===== config.mk =====
export PLATFORM = asap7
export DESIGN_NAME = fifo_stream_reader_flat
export DESIGN_NICKNAME = d
export VERILOG_FILES = /design/src/rtl/fifo_stream_reader_if.sv /design/src/rtl/fifo_stream_reader.sv /design/src/flat_wrapper.sv
export SDC_FILE = /design/constraint.sdc
export NUM_CORES = 1
export LEC_CHECK = 0
export BUFFER_PORTS_ARGS = -buffer_cell BUFx2_ASAP7_75t_R
export CAP_MARGIN = 10
export CORE_MARGIN = 2
export CORE_UTILIZATION = 30
export CORNER = TC
export DETAILED_ROUTE_END_ITERATION = 8
export SETUP_SLACK_MARGIN = 15.0
export SYNTH_ARGS = -nofsm -noshare
export SYNTH_HDL_FRONTEND = slang
export SYNTH_SLANG_ARGS = --single-unit

===== constraint.sdc =====
# times in ps, capacitances in fF
create_clock -name clk -period 280 [get_ports clk]
set_input_delay 56 -clock clk [delete_from_list [all_inputs] [get_ports clk]]
set_output_delay 56 -clock clk [all_outputs]
set_load 5 [all_outputs]

===== src/rtl/fifo_stream_reader_if.sv =====
`default_nettype none
// ============================================================================
// Module     : fifo_stream_reader_if
// Description: Bundles the FIFO-controller side (empty flag, read strobe,
//              read data) and the downstream valid/ready stream of the
//              FIFO stream reader.
// Revision   : 1.0 - initial release
// ============================================================================
interface fifo_stream_reader_if #(
  parameter int WIDTH = 32
);
  logic             fifo_empty;
  logic [WIDTH-1:0] fifo_rdata;
  logic             fifo_read;
  logic             out_valid;
  logic             out_ready;
  logic [WIDTH-1:0] out_data;
  logic             busy;

  // Reader side: consumes FIFO status/data and the consumer's ready.
  modport master (
    input  fifo_empty,
    input  fifo_rdata,
    input  out_ready,
    output fifo_read,
    output out_valid,
    output out_data,
    output busy
  );

  // Environment side: FIFO controller plus downstream consumer.
  modport slave (
    output fifo_empty,
    output fifo_rdata,
    output out_ready,
    input  fifo_read,
    input  out_valid,
    input  out_data,
    input  busy
  );
endinterface
`default_nettype wire


===== src/rtl/fifo_stream_reader.sv =====
`default_nettype none
// ============================================================================
// Module     : fifo_stream_reader
// Description: Read-side engine for a FIFO buffer. Issues read strobes on a
//              credit basis, captures read data one cycle later into a
//              3-entry buffer and presents it on a valid/ready stream.
//              out_ready has no combinational path to fifo_read.
// Revision   : 1.0 - initial release
// ============================================================================
module fifo_stream_reader #(
  parameter int WIDTH = 32
) (
  input  logic                   clk,
  input  logic                   reset,
  fifo_stream_reader_if.master   stream_io
);

  localparam int         DEPTH    = 3;
  localparam logic [1:0] LAST_PTR = 2'd2;
  localparam logic [2:0] CREDITS  = 3'd3;

  logic [1:0]       count_q, count_d;
  logic [1:0]       wr_ptr_q, wr_ptr_d;
  logic [1:0]       rd_ptr_q, rd_ptr_d;
  logic             inflight_q;
  logic [WIDTH-1:0] buf_q [DEPTH];

  logic [2:0]       w_credit_used;
  logic             w_read;
  logic             w_capture;
  logic             w_pop;
  logic [WIDTH-1:0] w_head;

  // Pointers cycle through 0,1,2 only.
  function automatic logic [1:0] ptr_inc(input logic [1:0] p);
    return (p == LAST_PTR) ? 2'd0 : p + 2'd1;
  endfunction

  // Credit counts buffered words plus the word still on its way, so the
  // buffer can never be over-committed; only registered state is used.
  assign w_credit_used = {1'b0, count_q} + {2'b00, inflight_q};
  assign w_read        = ~reset & ~stream_io.fifo_empty & (w_credit_used < CREDITS);
  assign w_capture     = inflight_q;
  assign w_pop         = (count_q != 2'd0) & stream_io.out_ready;

  // Next-state for pointers and occupancy.
  always_comb begin
    count_d  = count_q;
    wr_ptr_d = wr_ptr_q;
    rd_ptr_d = rd_ptr_q;
    if (w_capture) begin
      wr_ptr_d = ptr_inc(wr_ptr_q);
    end
    if (w_pop) begin
      rd_ptr_d = ptr_inc(rd_ptr_q);
    end
    if (w_capture && !w_pop) begin
      count_d = count_q + 2'd1;
    end else if (!w_capture && w_pop) begin
      count_d = count_q - 2'd1;
    end
  end

  // Control state registers; reset drops any in-flight word.
  always_ff @(posedge clk) begin
    if (reset) begin
      count_q    <= 2'd0;
      wr_ptr_q   <= 2'd0;
      rd_ptr_q   <= 2'd0;
      inflight_q <= 1'b0;
    end else begin
      count_q    <= count_d;
      wr_ptr_q   <= wr_ptr_d;
      rd_ptr_q   <= rd_ptr_d;
      inflight_q <= w_read;
    end
  end

  for (genvar i = 0; i < DEPTH; i++) begin : g_entry
    // Each entry captures read data when the write pointer selects it.
    always_ff @(posedge clk) begin
      if (reset) begin
        buf_q[i] <= '0;
      end else if (w_capture && (wr_ptr_q == 2'(i))) begin
        buf_q[i] <= stream_io.fifo_rdata;
      end
    end
  end

  // Head-of-buffer select; the unused pointer code falls back to entry 0.
  always_comb begin
    w_head = buf_q[0];
    case (rd_ptr_q)
      2'd1:    w_head = buf_q[1];
      2'd2:    w_head = buf_q[2];
      default: w_head = buf_q[0];
    endcase
  end

  assign stream_io.fifo_read = w_read;
  assign stream_io.out_valid = (count_q != 2'd0);
  assign stream_io.out_data  = w_head;
  assign stream_io.busy      = inflight_q | (count_q != 2'd0);

endmodule
`default_nettype wire


===== src/flat_wrapper.sv =====
// flat-port wrapper written by rule: the top's interface ports become plain ports
module fifo_stream_reader_flat 
#(
  parameter int WIDTH = 32
)
  (clk, reset, stream_io_fifo_empty, stream_io_fifo_rdata, stream_io_out_ready, stream_io_fifo_read, stream_io_out_valid, stream_io_out_data, stream_io_busy);
  fifo_stream_reader_if #(.WIDTH(WIDTH)) stream_io_i ();
  input  logic clk;
  input  logic reset;
  input wire logic [$bits(stream_io_i.fifo_empty)-1:0] stream_io_fifo_empty;
  input wire logic [$bits(stream_io_i.fifo_rdata)-1:0] stream_io_fifo_rdata;
  input wire logic [$bits(stream_io_i.out_ready)-1:0] stream_io_out_ready;
  output wire logic [$bits(stream_io_i.fifo_read)-1:0] stream_io_fifo_read;
  output wire logic [$bits(stream_io_i.out_valid)-1:0] stream_io_out_valid;
  output wire logic [$bits(stream_io_i.out_data)-1:0] stream_io_out_data;
  output wire logic [$bits(stream_io_i.busy)-1:0] stream_io_busy;
  assign stream_io_i.fifo_empty = stream_io_fifo_empty;
  assign stream_io_i.fifo_rdata = stream_io_fifo_rdata;
  assign stream_io_i.out_ready = stream_io_out_ready;
  assign stream_io_fifo_read = stream_io_i.fifo_read;
  assign stream_io_out_valid = stream_io_i.out_valid;
  assign stream_io_out_data = stream_io_i.out_data;
  assign stream_io_busy = stream_io_i.busy;
  fifo_stream_reader #(.WIDTH(WIDTH)) u_core (.clk(clk), .reset(reset), .stream_io(stream_io_i));
endmodule

======== After elaboration in Yosys (flattened, before gate mapping) ========
Memory sizes are Yosys's and may differ from the RTL's.
Index checks and enable logic that the tools add are counted.
W data, S select, Z words.
cells by class
  reductions and logical operators ........ 10
  equality and inequality tests ........... 4
  multiplexer cells ....................... 19
  add/sub/neg operators ................... 5
  $lt $le $gt $ge ......................... 1
  bitwise logic cells ..................... 9
operators by type and width
  cell                   number
  $mux W32               3
  $pmux W32 S2           1
  $mux W1                11
  $mux W2                4
  $add A2 B1 Y2 const B  3
  $logic_and A1 B1 Y1    5
  $eq A2 B1 Y1 const B   2
  $eq A2 B2 Y1 const B   2
  $or A1 B1 Y1           4
  $reduce_bool A2 Y1     2
  $add A2 B1 Y3          1
  $and A1 B1 Y1          3
  $lt A3 B2 Y1 const B   1
  $logic_not A1 Y1       2
  $logic_not A2 Y1       1
  $not A1 Y1             2
  $sub A2 B1 Y2 const B  1
storage, ports and cells
  bits in writable memories ............... 96
  memories kept ........................... 1
  register bits ........................... 7
  bits of input ports ..................... 36
  word-level logic and storage cells ...... 53
memories
  name          depth  width  rd ports  clocked after Yosys merged registers in  wr ports  line                      text
  u_core.buf_q  3      32     3         0                                        3         fifo_stream_reader.sv:26  logic [WIDTH-1:0] buf_q [DEPTH];

======== Logic depth before layout (Yosys ltp) ========
Gate-level depths: netlist (run 1).
  depth after elaboration ................. 6
  mapped depth ............................ 5
  gate-level depth less buffers ........... 3

======== Least setup slack after synthesis (run 1) ========
No wires, ideal clock.
  path kind ............................... register to output
  start point ............................. reg u_core.rd_ptr_q[0]
  end point ............................... out stream_io_out_data[17]
  data required time ...................... 224.0 ps
  stages on the path, launching flop included .. 6
  data arrival time ....................... 201.1 ps
  buffers on the path ..................... 2
  setup slack ............................. 22.9 ps
  cell sequence ........................... DFFHQNx1 -> BUFx3 -> BUFx3 -> NAND2x1 -> OA211x2 -> AO21x1
on the way
  word-level cells in the longest chain between the ends .. 2
  elaborated cells between the ends (all ways) .. 3
  classes of those cells .................. eq/ne: 2; mux: 1
ends and longest elaborated chain
  what                                          line                      text
  from (decl)                                   fifo_stream_reader.sv:24  logic [1:0] rd_ptr_q, rd_ptr_d;
  from (signal assigned)                        fifo_stream_reader.sv:74  rd_ptr_q <= rd_ptr_d;
  $eq A2 B2 Y1 or $eq A2 B1 Y1 (tied branches)  fifo_stream_reader.sv:93  case (rd_ptr_q)
  $pmux W32 S2 (*)                              fifo_stream_reader.sv:93
  to (decl)                                     flat_wrapper.sv:15        output wire logic [$bits(stream_io_i.out_data)-1:0] stream_io_out_data;
Every way passes the cells marked *; elsewhere a longest branch is shown, timed or not.

======== Worst setup path after layout (run 1) ========
  start point ............................. reg u_core.rd_ptr_q[0]
  end point ............................... out stream_io_out_data[25]
The elaborated chain is that of the path after synthesis.

==> flow_summary.ini, run 1 <==
[run_status]
outcome = finished, violations left
violations = setup timing

[global_route]
grt_max_degree = 65
grt-ovfl-total = 0
grt.total_usage = 0.0546
grt_pass1_wl_um = 2880
grt_pass1_vias = 5351

[layout]
regArea_um2 = 30.1
fin_nets = 717
finalCoreUtilization = 0.345
antennaDiodeCount = 0
drive_above_1_share = 0.405
area_growth_pct = 12.9
multiInputGateArea_um2 = 37.6
nFillCells = 1278

[logic_synthesis]
synth_seq_cells = 103
yosysMostFrequentCell = OA211x2
synthTopCellsByArea = DFFHQNx1 38%, OA211x2 18%, OR4x1 13%
netlist_top_cells_count = 119 x OA211x2, 103 x DFFHQNx1, 102 x INVx1
synth.yosys.seq_area_share = 0.383
synth_fp_nets = 666
yosys_warnings = 1
synth.distinct_cells = 24
synthFlopType = DFFHQNx1
synth_top_area_cell = DFFHQNx1
synth_top_area_share = 0.383
synth-async-reset-ratio = 0
syn-mean-instance-area_um2 = 0.124
synthCells = 630
syn_area_um2 = 78.4

[worst_setup_path]
endpoint_kind = primary output
rr_worst_depth = 4
crit_required_ps = 224
path_class = register to primary output
crit_start = u_core.rd_ptr_q[0]$_SDFFE_PP0P_
cp-start-kind = register
r2r_start = u_core.inflight_q$_SDFF_PP0_
ff2ff_setup_slack_ps = 22
crit-reg2reg-capture = u_core.buf_q[2][14]$_SDFFCE_PN0P_
crit_arrival_ps = 319
critical_path.max_fanout = 64

[drt]
vias = 6032
vias_per_cell = 7.50
firstDrtPassIters = 4
ant_nets = 0
drc = 0
drtIter0Drc = 237
wl_um = 1900
wl_per_cell_um = 2.36

[cts]
htreeDepth = 3
root_buffer = BUFx4
clk_pin_slew_ps = 33
cts_tree = built
cts_buffers = 9
insertion_delay_ps = 69
clk_path_buf_depth = 2
clkSinkCount = 103

[die]
fp-row-count = 59
dieArea_um2 = 407
start_util = 0.306
die_w_um = 20.2
core_area_um2 = 256
ioPinCount = 71
die_h_um = 20.2

[sta]
timing.fmax_mhz = 2660
grt_setup_unrepaired = yes
finalHoldViolations = 0
finalCritPeriodShare = 1.34
fin_skew_ps = 5.19
setup_ws_ps = -95.3
drv_slew = 0
worstMarginPinSlew_ps = 113
setup_viol = 32
min_period_ps = 375
slew_headroom = 0.648

[hold_path]
hp-start = stream_io_fifo_empty
hold_end = u_core.inflight_q$_SDFF_PP0_
hold_path_depth = 4
hp-class = primary input to register

[power_and_ir_drop]
pwr_density_cell_mw_per_mm2 = 10300
p_leak_nw = 87.3
ir_drop_mv = 2.47
power.total_w = 0.000914

[place]
portBuffers = 70
gp_congestion = 0.518
place_hpwl_um = 1180

[run]
cap_viol_max_count = 0
==> placed cells by master (no fill, tap or decap), types with 2 or more instances in the layout <==
cell type / n
DFFHQNx3: 2
DFFHQNx1: 99
BUFx2: 36
BUFx3: 55
NAND2x1: 21
NOR2x1: 23
BUFx6f: 15
AND2x4: 2
OA21x2: 4
INVx1: 100
BUFx4: 9
OA211x2: 119
AO221x1: 10
AND4x1: 2
AND3x1: 4
AOI21x1: 2
DFFHQNx2: 2
AND3x4: 2
CKINVDCx5p33: 2
INVx2: 2
NAND2x2: 4
INVx5: 2
AO21x1: 47
AND2x2: 13
OR4x1: 97
==> worst max-delay path by stage <==
| stage | to | slack [ps] | cells after the start |
|---|---|---|---|
| after floorplan | stream_io_out_data[17] | 23 | 5 |
| after detailed placement | stream_io_out_data[21] | -4 | 5 |
| after CTS | stream_io_out_data[30] | -79 | 5 |
| final | stream_io_out_data[25] | -95 | 4 |
| after global placement | stream_io_out_data[22] | -4 | 4 |
| after global routing | stream_io_out_data[26] | -90 | 7 |
==> worst max-delay path, cell delays in order, from the launching register on <==
cell      delay [ps]
DFFHQNx3          81
BUFx16f           33
OA211x2           56
AO21x1            23
BUFx3             23
==> logic make-up (layout without fill, tap and decap cells) <==
logic type | count (synthesis) | after routing | synth area share
buf+inv | 173 | 228 | 0.145
xor+xnor | 1 | 2 | 0.00205
simple gates | 169 | 169 | 0.210
compound gates | 184 | 184 | 0.260
flops | 103 | 103 | 0.383
==> report_power, final <==
part / switching [W] / internal, W
Clock: 0.000172 / 0.000110
Combinational: 0.0000952 / 0.0000743
Sequential: 0.00000734 / 0.000455
==> area by class of cell <==
type                    instances  area share
inverters                     104      0.0526
repair buffers                108       0.114
well taps                     118      0.0389
flip-flops and latches        103       0.340
clock buffers                  10      0.0153
multi-input cells             355       0.424
clock inverters                 6      0.0148
==> flip-flops by register name, indices dropped and copies added, names as in the netlist <==
register,cells
u_core.wr_ptr_q,2
u_core.count_q,2
u_core.rd_ptr_q,2
u_core.buf_q,96
u_core.inflight_q,1
==> metal layers <==
layer,wire (um),vias up,GRT usage,part of all wire
M1,-,2350,-,-
M2,796,3311,0.125,0.42
M3,866,313,0.103,0.46
M4,161,56,0.0207,0.085
M5,71,2,0.0182,0.037
M6,0,0,0,0
M7,0,-,0,0
==> stage by stage <==
step	area, um^2	hold slack [ps]	setup slack, ps	TNS [ps]	cells
floorplan	78.4	65.6	22.9	0	630
global placement	82.7	74.9	-4.21	-31.0	770
detailed placement	82.7	75.2	-4.09	-29.6	770
CTS	87.2	1.11	-78.8	-2291	797
global route	88.5	15.5	-90.0	-2542	804
finish	88.5	18.5	-95.3	-2401	804
==> timing repair <==
| item | 4_1_cts | 5_1_grt |
|---|---|---|
| cloned | 0 | 1 |
| setup endpoints to repair | 35 | 83 |
| hold buffers | 0 | 1 |
| gates resized for setup | 39 | 21 |
| pin swaps | 4 | 12 |
| hold endpoints to repair | 0 | 1 |
| setup buffers | 11 | 5 |
Note: power is estimated with default switching activity, not from simulation.
==> inputs of run 2 (changes only) <==
--- a/config.mk
+++ b/config.mk
@@ -11,7 +11,9 @@
 export CORE_UTILIZATION = 30
 export CORNER = TC
 export DETAILED_ROUTE_END_ITERATION = 8
+export REMOVE_ABC_BUFFERS = 1
 export SETUP_SLACK_MARGIN = 15.0
 export SYNTH_ARGS = -nofsm -noshare
 export SYNTH_HDL_FRONTEND = slang
 export SYNTH_SLANG_ARGS = --single-unit
+export TNS_END_PERCENT = 10
==> flow_summary.ini, run 2 (synthesized netlist as in run 1, its figures left out) <==
[run_status]
outcome = finished, violations left
violations = setup timing

[drt]
drc = 0
vias_per_cell = 7.52
dr.max_layer_used = M5
firstDrtPassIters = 4
ant_nets = 0
wl_um = 1920
vias = 6015
m4_length_um = 170
route.m3.wl_um = 890
wl_m2_um = 763
drtIter0Drc = 254
wl_per_cell_um = 2.40

[worst_setup_path]
endpoint_kind = primary output
path_class = register to primary output
path_cells = BUFx6f -> XNOR2x2 -> AND2x2 -> AO221x1 -> BUFx3
cp-start-kind = register
crit_arrival_ps = 290
crit_required_ps = 224
r2r_start = u_core.inflight_q$_SDFF_PP0_
critical_path.max_fanout = 5
worst_path_max_delay_cell = DFFHQNx3
slowest_delay_ps = 71
crit_start = u_core.rd_ptr_q[0]$_SDFFE_PP0P_

[cts]
cts_buffers = 9
root_buffer = BUFx4
ctsHoldBuffers = 0
clk_pin_slew_ps = 29
insertion_delay_ps = 67
htreeDepth = 3
cts_tree = built
clkSinkCount = 103
clk_path_buf_depth = 2

[die]
start_util = 0.306
fp-row-count = 59
ioPinCount = 71
die_w_um = 20.2
die_h_um = 20.2
dieArea_um2 = 407
core_area_um2 = 256

[layout]
antennaDiodeCount = 0
stdcell_count = 800
fin_nets = 713
regArea_um2 = 30.1
area_growth_pct = 12.3
multiInputGateArea_um2 = 37.9
final_cell_mix = 119 x OA211x2, 101 x DFFHQNx1, 100 x INVx1
drive_above_1_share = 0.405
top_register = u_core.buf_q
nFillCells = 1245
finalCoreUtilization = 0.344
largest_reg_flops = 96
final_common_cell = OA211x2

[power_and_ir_drop]
ir_drop_mv = 3.65
power.total_w = 0.000894
p_leak_nw = 88.4
pwr_density_cell_mw_per_mm2 = 10100

[sta]
worstMarginPinSlew_ps = 148
grt_setup_unrepaired = yes
finalHoldViolations = 0
min_period_ps = 346
setup_ws_ps = -65.5
slew_headroom = 0.537
fin_skew_ps = 4.54
drv_slew = 0
finalCritPeriodShare = 1.23
setup_viol = 34
timing.fmax_mhz = 2890

[global_route]
grt_pass1_wl_um = 2940
grt_max_degree = 69
grt-ovfl-total = 0
grt.total_usage = 0.0557
grt_pass1_vias = 5423

[place]
portBuffers = 70
dpl_worst_slack_ps = 0.138
dpl.cell_count = 772
gp_congestion = 0.528
place_hpwl_um = 1190

[hold_path]
hp-class = primary input to register
hp-start = stream_io_fifo_empty

[run]
cap_viol_max_count = 0
## run 2: per-layer routing
metal	global-route usage	vias to the layer above
M6	0	0
M5	0.0191	0
M1	-	2344
M4	0.0184	49
M2	0.129	3270
M7	0	-
M3	0.106	352
## run 2: layout make-up
type / count / share of cell area
multi-input cells: 356 / 0.431
clock inverters: 1 / 0.000828
well taps: 118 / 0.0391
inverters: 104 / 0.0528
repair buffers: 103 / 0.115
clock buffers: 15 / 0.0204
flip-flops and latches: 103 / 0.342
## run 2: power breakdown
group,switching [W],internal (W),leakage [nW],total [W]
Clock,0.000142,0.000118,2.34,0.000259
Combinational,0.0000959,0.0000755,63.0,0.000171
Sequential,0.00000754,0.000455,23.0,0.000463
## run 2: timing repair
action,4_1_cts,5_1_grt
pin swaps,7,12
gates cloned,4,1
endpoints found under the setup margin,35,35
resized for setup,35,10
setup buffers,7,0
## run 2: worst paths after layout
| check | end | slack [ps] | cells past startpoint |
|---|---|---|---|
| worst max-delay path | stream_io_out_data[0] | -66 | 5 |
| worst min-delay path | u_core.inflight_q$_SDFF_PP0_ | 7 | 3 |
| worst max register to register | u_core.buf_q[1][11]$_SDFFCE_PN0P_ | 29 | 3 |
| worst min register to register | u_core.buf_q[0][1]$_SDFFCE_PN0P_ | 75 | 2 |
## run 2: stage by stage
step	hold slack [ps]	TNS (ps)	cell area [um^2]
after floorplan	65.6	-30387	71.7
after global placement	75.0	-0.627	83.0
after detailed placement	75.6	0	83.0
after CTS	4.54	-2025	87.2
after global routing	2.20	-2316	88.1
final	6.52	-1931	88.1
## run 2: worst max-delay path, delay by kind of cell, from the launching register on
kind                      cells  cell delay (ps)
xor gates and xnor gates      1               43
buffers and inverters         2               51
AOI/OAI and AO/OA             1               33
and+or+nand+nor               1               24
DFF                           1               71
==> inputs of run 3 (changes only) <==
--- a/config.mk
+++ b/config.mk
@@ -11,6 +11,7 @@
 export CORE_UTILIZATION = 30
 export CORNER = TC
 export DETAILED_ROUTE_END_ITERATION = 8
+export MAX_ROUTING_LAYER = M5
 export REMOVE_ABC_BUFFERS = 1
 export SETUP_SLACK_MARGIN = 15.0
 export SYNTH_ARGS = -nofsm -noshare
==> flow_summary.ini, run 3 (synthesized netlist as in run 1, its figures left out) <==
[run_status]
outcome = finished, violations left
violations = setup timing

[cts]
clkSinkCount = 103
insertion_delay_ps = 67
htreeDepth = 3
clk_pin_slew_ps = 28
root_buffer = BUFx4
clk_path_buf_depth = 2
cts_buffers = 9
cts_tree = built

[sta]
drv_slew = 0
worstMarginPinSlew_ps = 139
fin_setup_tns_ps = -1897
finalHoldViolations = 0
setup_ws_ps = -63.0
min_period_ps = 343
slew_headroom = 0.564
fin_skew_ps = 4.48
timing.fmax_mhz = 2920
grt_setup_unrepaired = yes
finalCritPeriodShare = 1.23
setup_viol = 34

[worst_setup_path]
path_cells = BUFx6f -> XNOR2x2 -> AND2x2 -> AO221x1 -> BUFx3
path_class = register to primary output
crit_required_ps = 224
worst_path_max_delay_cell = DFFHQNx3
crit_arrival_ps = 287
critical_path.max_fanout = 5
endpoint_kind = primary output
cp-start-kind = register
slowest_delay_ps = 70

[die]
dieArea_um2 = 407
die_w_um = 20.2
ioPinCount = 71
start_util = 0.306
die_h_um = 20.2
core_area_um2 = 256
fp-row-count = 59

[layout]
nFillCells = 1254
area_growth_pct = 11.8
stdcell_area_um2 = 87.6
final_common_cell = OA211x2
multiInputGateArea_um2 = 37.7
final_cell_mix = 119 x OA211x2, 100 x INVx1, 100 x DFFHQNx1
largest_reg_flops = 96
drive_above_1_share = 0.396
stdcell_count = 795
top_register = u_core.buf_q
regArea_um2 = 30.1
fin_nets = 710
antennaDiodeCount = 0
finalCoreUtilization = 0.342

[place]
placed_area_um2 = 83.0
dpl.cell_count = 772
place_hpwl_um = 1190
dpl_worst_slack_ps = -1.65
gp_congestion = 0.566
portBuffers = 70

[drt]
drc = 0
wl_per_cell_um = 2.41
ant_nets = 0
vias = 6003
vias_per_cell = 7.55
wl_um = 1920
drtIter0Drc = 249
firstDrtPassIters = 4

[power_and_ir_drop]
p_leak_nw = 87.6
pwr_density_cell_mw_per_mm2 = 10500
ir_drop_mv = 4.10

[global_route]
grt.total_usage = 0.0727
grt_max_degree = 69
grt_pass1_vias = 5311
grt_pass1_wl_um = 2910
grt-ovfl-total = 0

[run]
cap_viol_max_count = 0

[hold_path]
hp-class = primary input to register
-- run 3: cell count changes in the layout (fill, tap and decap cells not counted), moves of 2 or more --
cell | before | now
BUFx10 | 3 | 0
BUFx3 | 53 | 50
BUFx24 | 1 | 3
NAND2x1 | 19 | 21
NAND2x2 | 6 | 4
NOR2x1 | 21 | 23
NOR2x2 | 2 | 0
-- run 3: layout make-up --
cell class                      count  share of cell area
Multi-Input combinational cell    356               0.430
Sequential cell                   103               0.344
Timing Repair Buffer              100               0.110
Inverter                          104              0.0532
Tap cell                          118              0.0393
Clock buffer                       13              0.0226
Clock inverter                      1            0.000832
-- run 3: worst max-delay path, delay by kind of cell (launching register included) --
kind | cells | cell delay [ps]
DFF | 1 | 70
buffers and inverters | 2 | 50
xor gates and xnor gates | 1 | 42
AOI/OAI and AO/OA | 1 | 33
and+or+nand+nor | 1 | 23
-- run 3: through the flow --
| step | power, W | hold slack [ps] |
|---|---|---|
| final | 0.000918 | 6.28 |
| after global routing | 0.000943 | 1.44 |
| after CTS | 0.000922 | 4.69 |
| after detailed placement | 0.000640 | 75.1 |
| after global placement | 0.000640 | 75.0 |
| after floorplan | 0.000594 | 65.6 |
-- run 3: final timing paths --
kind	from	end	slack (ps)	cells after the start
hold / removal	stream_io_fifo_empty	u_core.inflight_q$_SDFF_PP0_	6	3
setup / recovery	u_core.rd_ptr_q[0]$_SDFFE_PP0P_	stream_io_out_data[0]	-63	5
setup reg to reg	u_core.inflight_q$_SDFF_PP0_	u_core.buf_q[2][9]$_SDFFCE_PN0P_	27	3
hold reg to reg	u_core.buf_q[0][2]$_SDFFCE_PN0P_	u_core.buf_q[0][2]$_SDFFCE_PN0P_	75	2
-- run 3: per-layer routing --
metal	wire length, um	up-vias	global-route usage
M2	785	3297	0.130
M6	0	0	-
M7	0	-	-
M1	-	2335	-
M5	115	0	0.0236
M3	844	315	0.100
M4	173	56	0.0211
-- run 3: power by group --
| group | internal [W] | total (W) | leakage [nW] | switching [W] |
|---|---|---|---|---|
| Combinational | 0.0000741 | 0.000169 | 61.7 | 0.0000949 |
| Clock | 0.000141 | 0.000287 | 2.79 | 0.000146 |
| Sequential | 0.000455 | 0.000463 | 23.1 | 0.00000748 |
| Total | 0.000670 | 0.000918 | 87.6 | 0.000248 |
-- run 3: timing repair --
item                       4_1_cts  5_1_grt
setup buffers                    5        0
setup endpoints to repair       35       35
hold buffers                     0        0
gates cloned                     4        0
pin swaps                        9        7
gates resized for setup         38        5
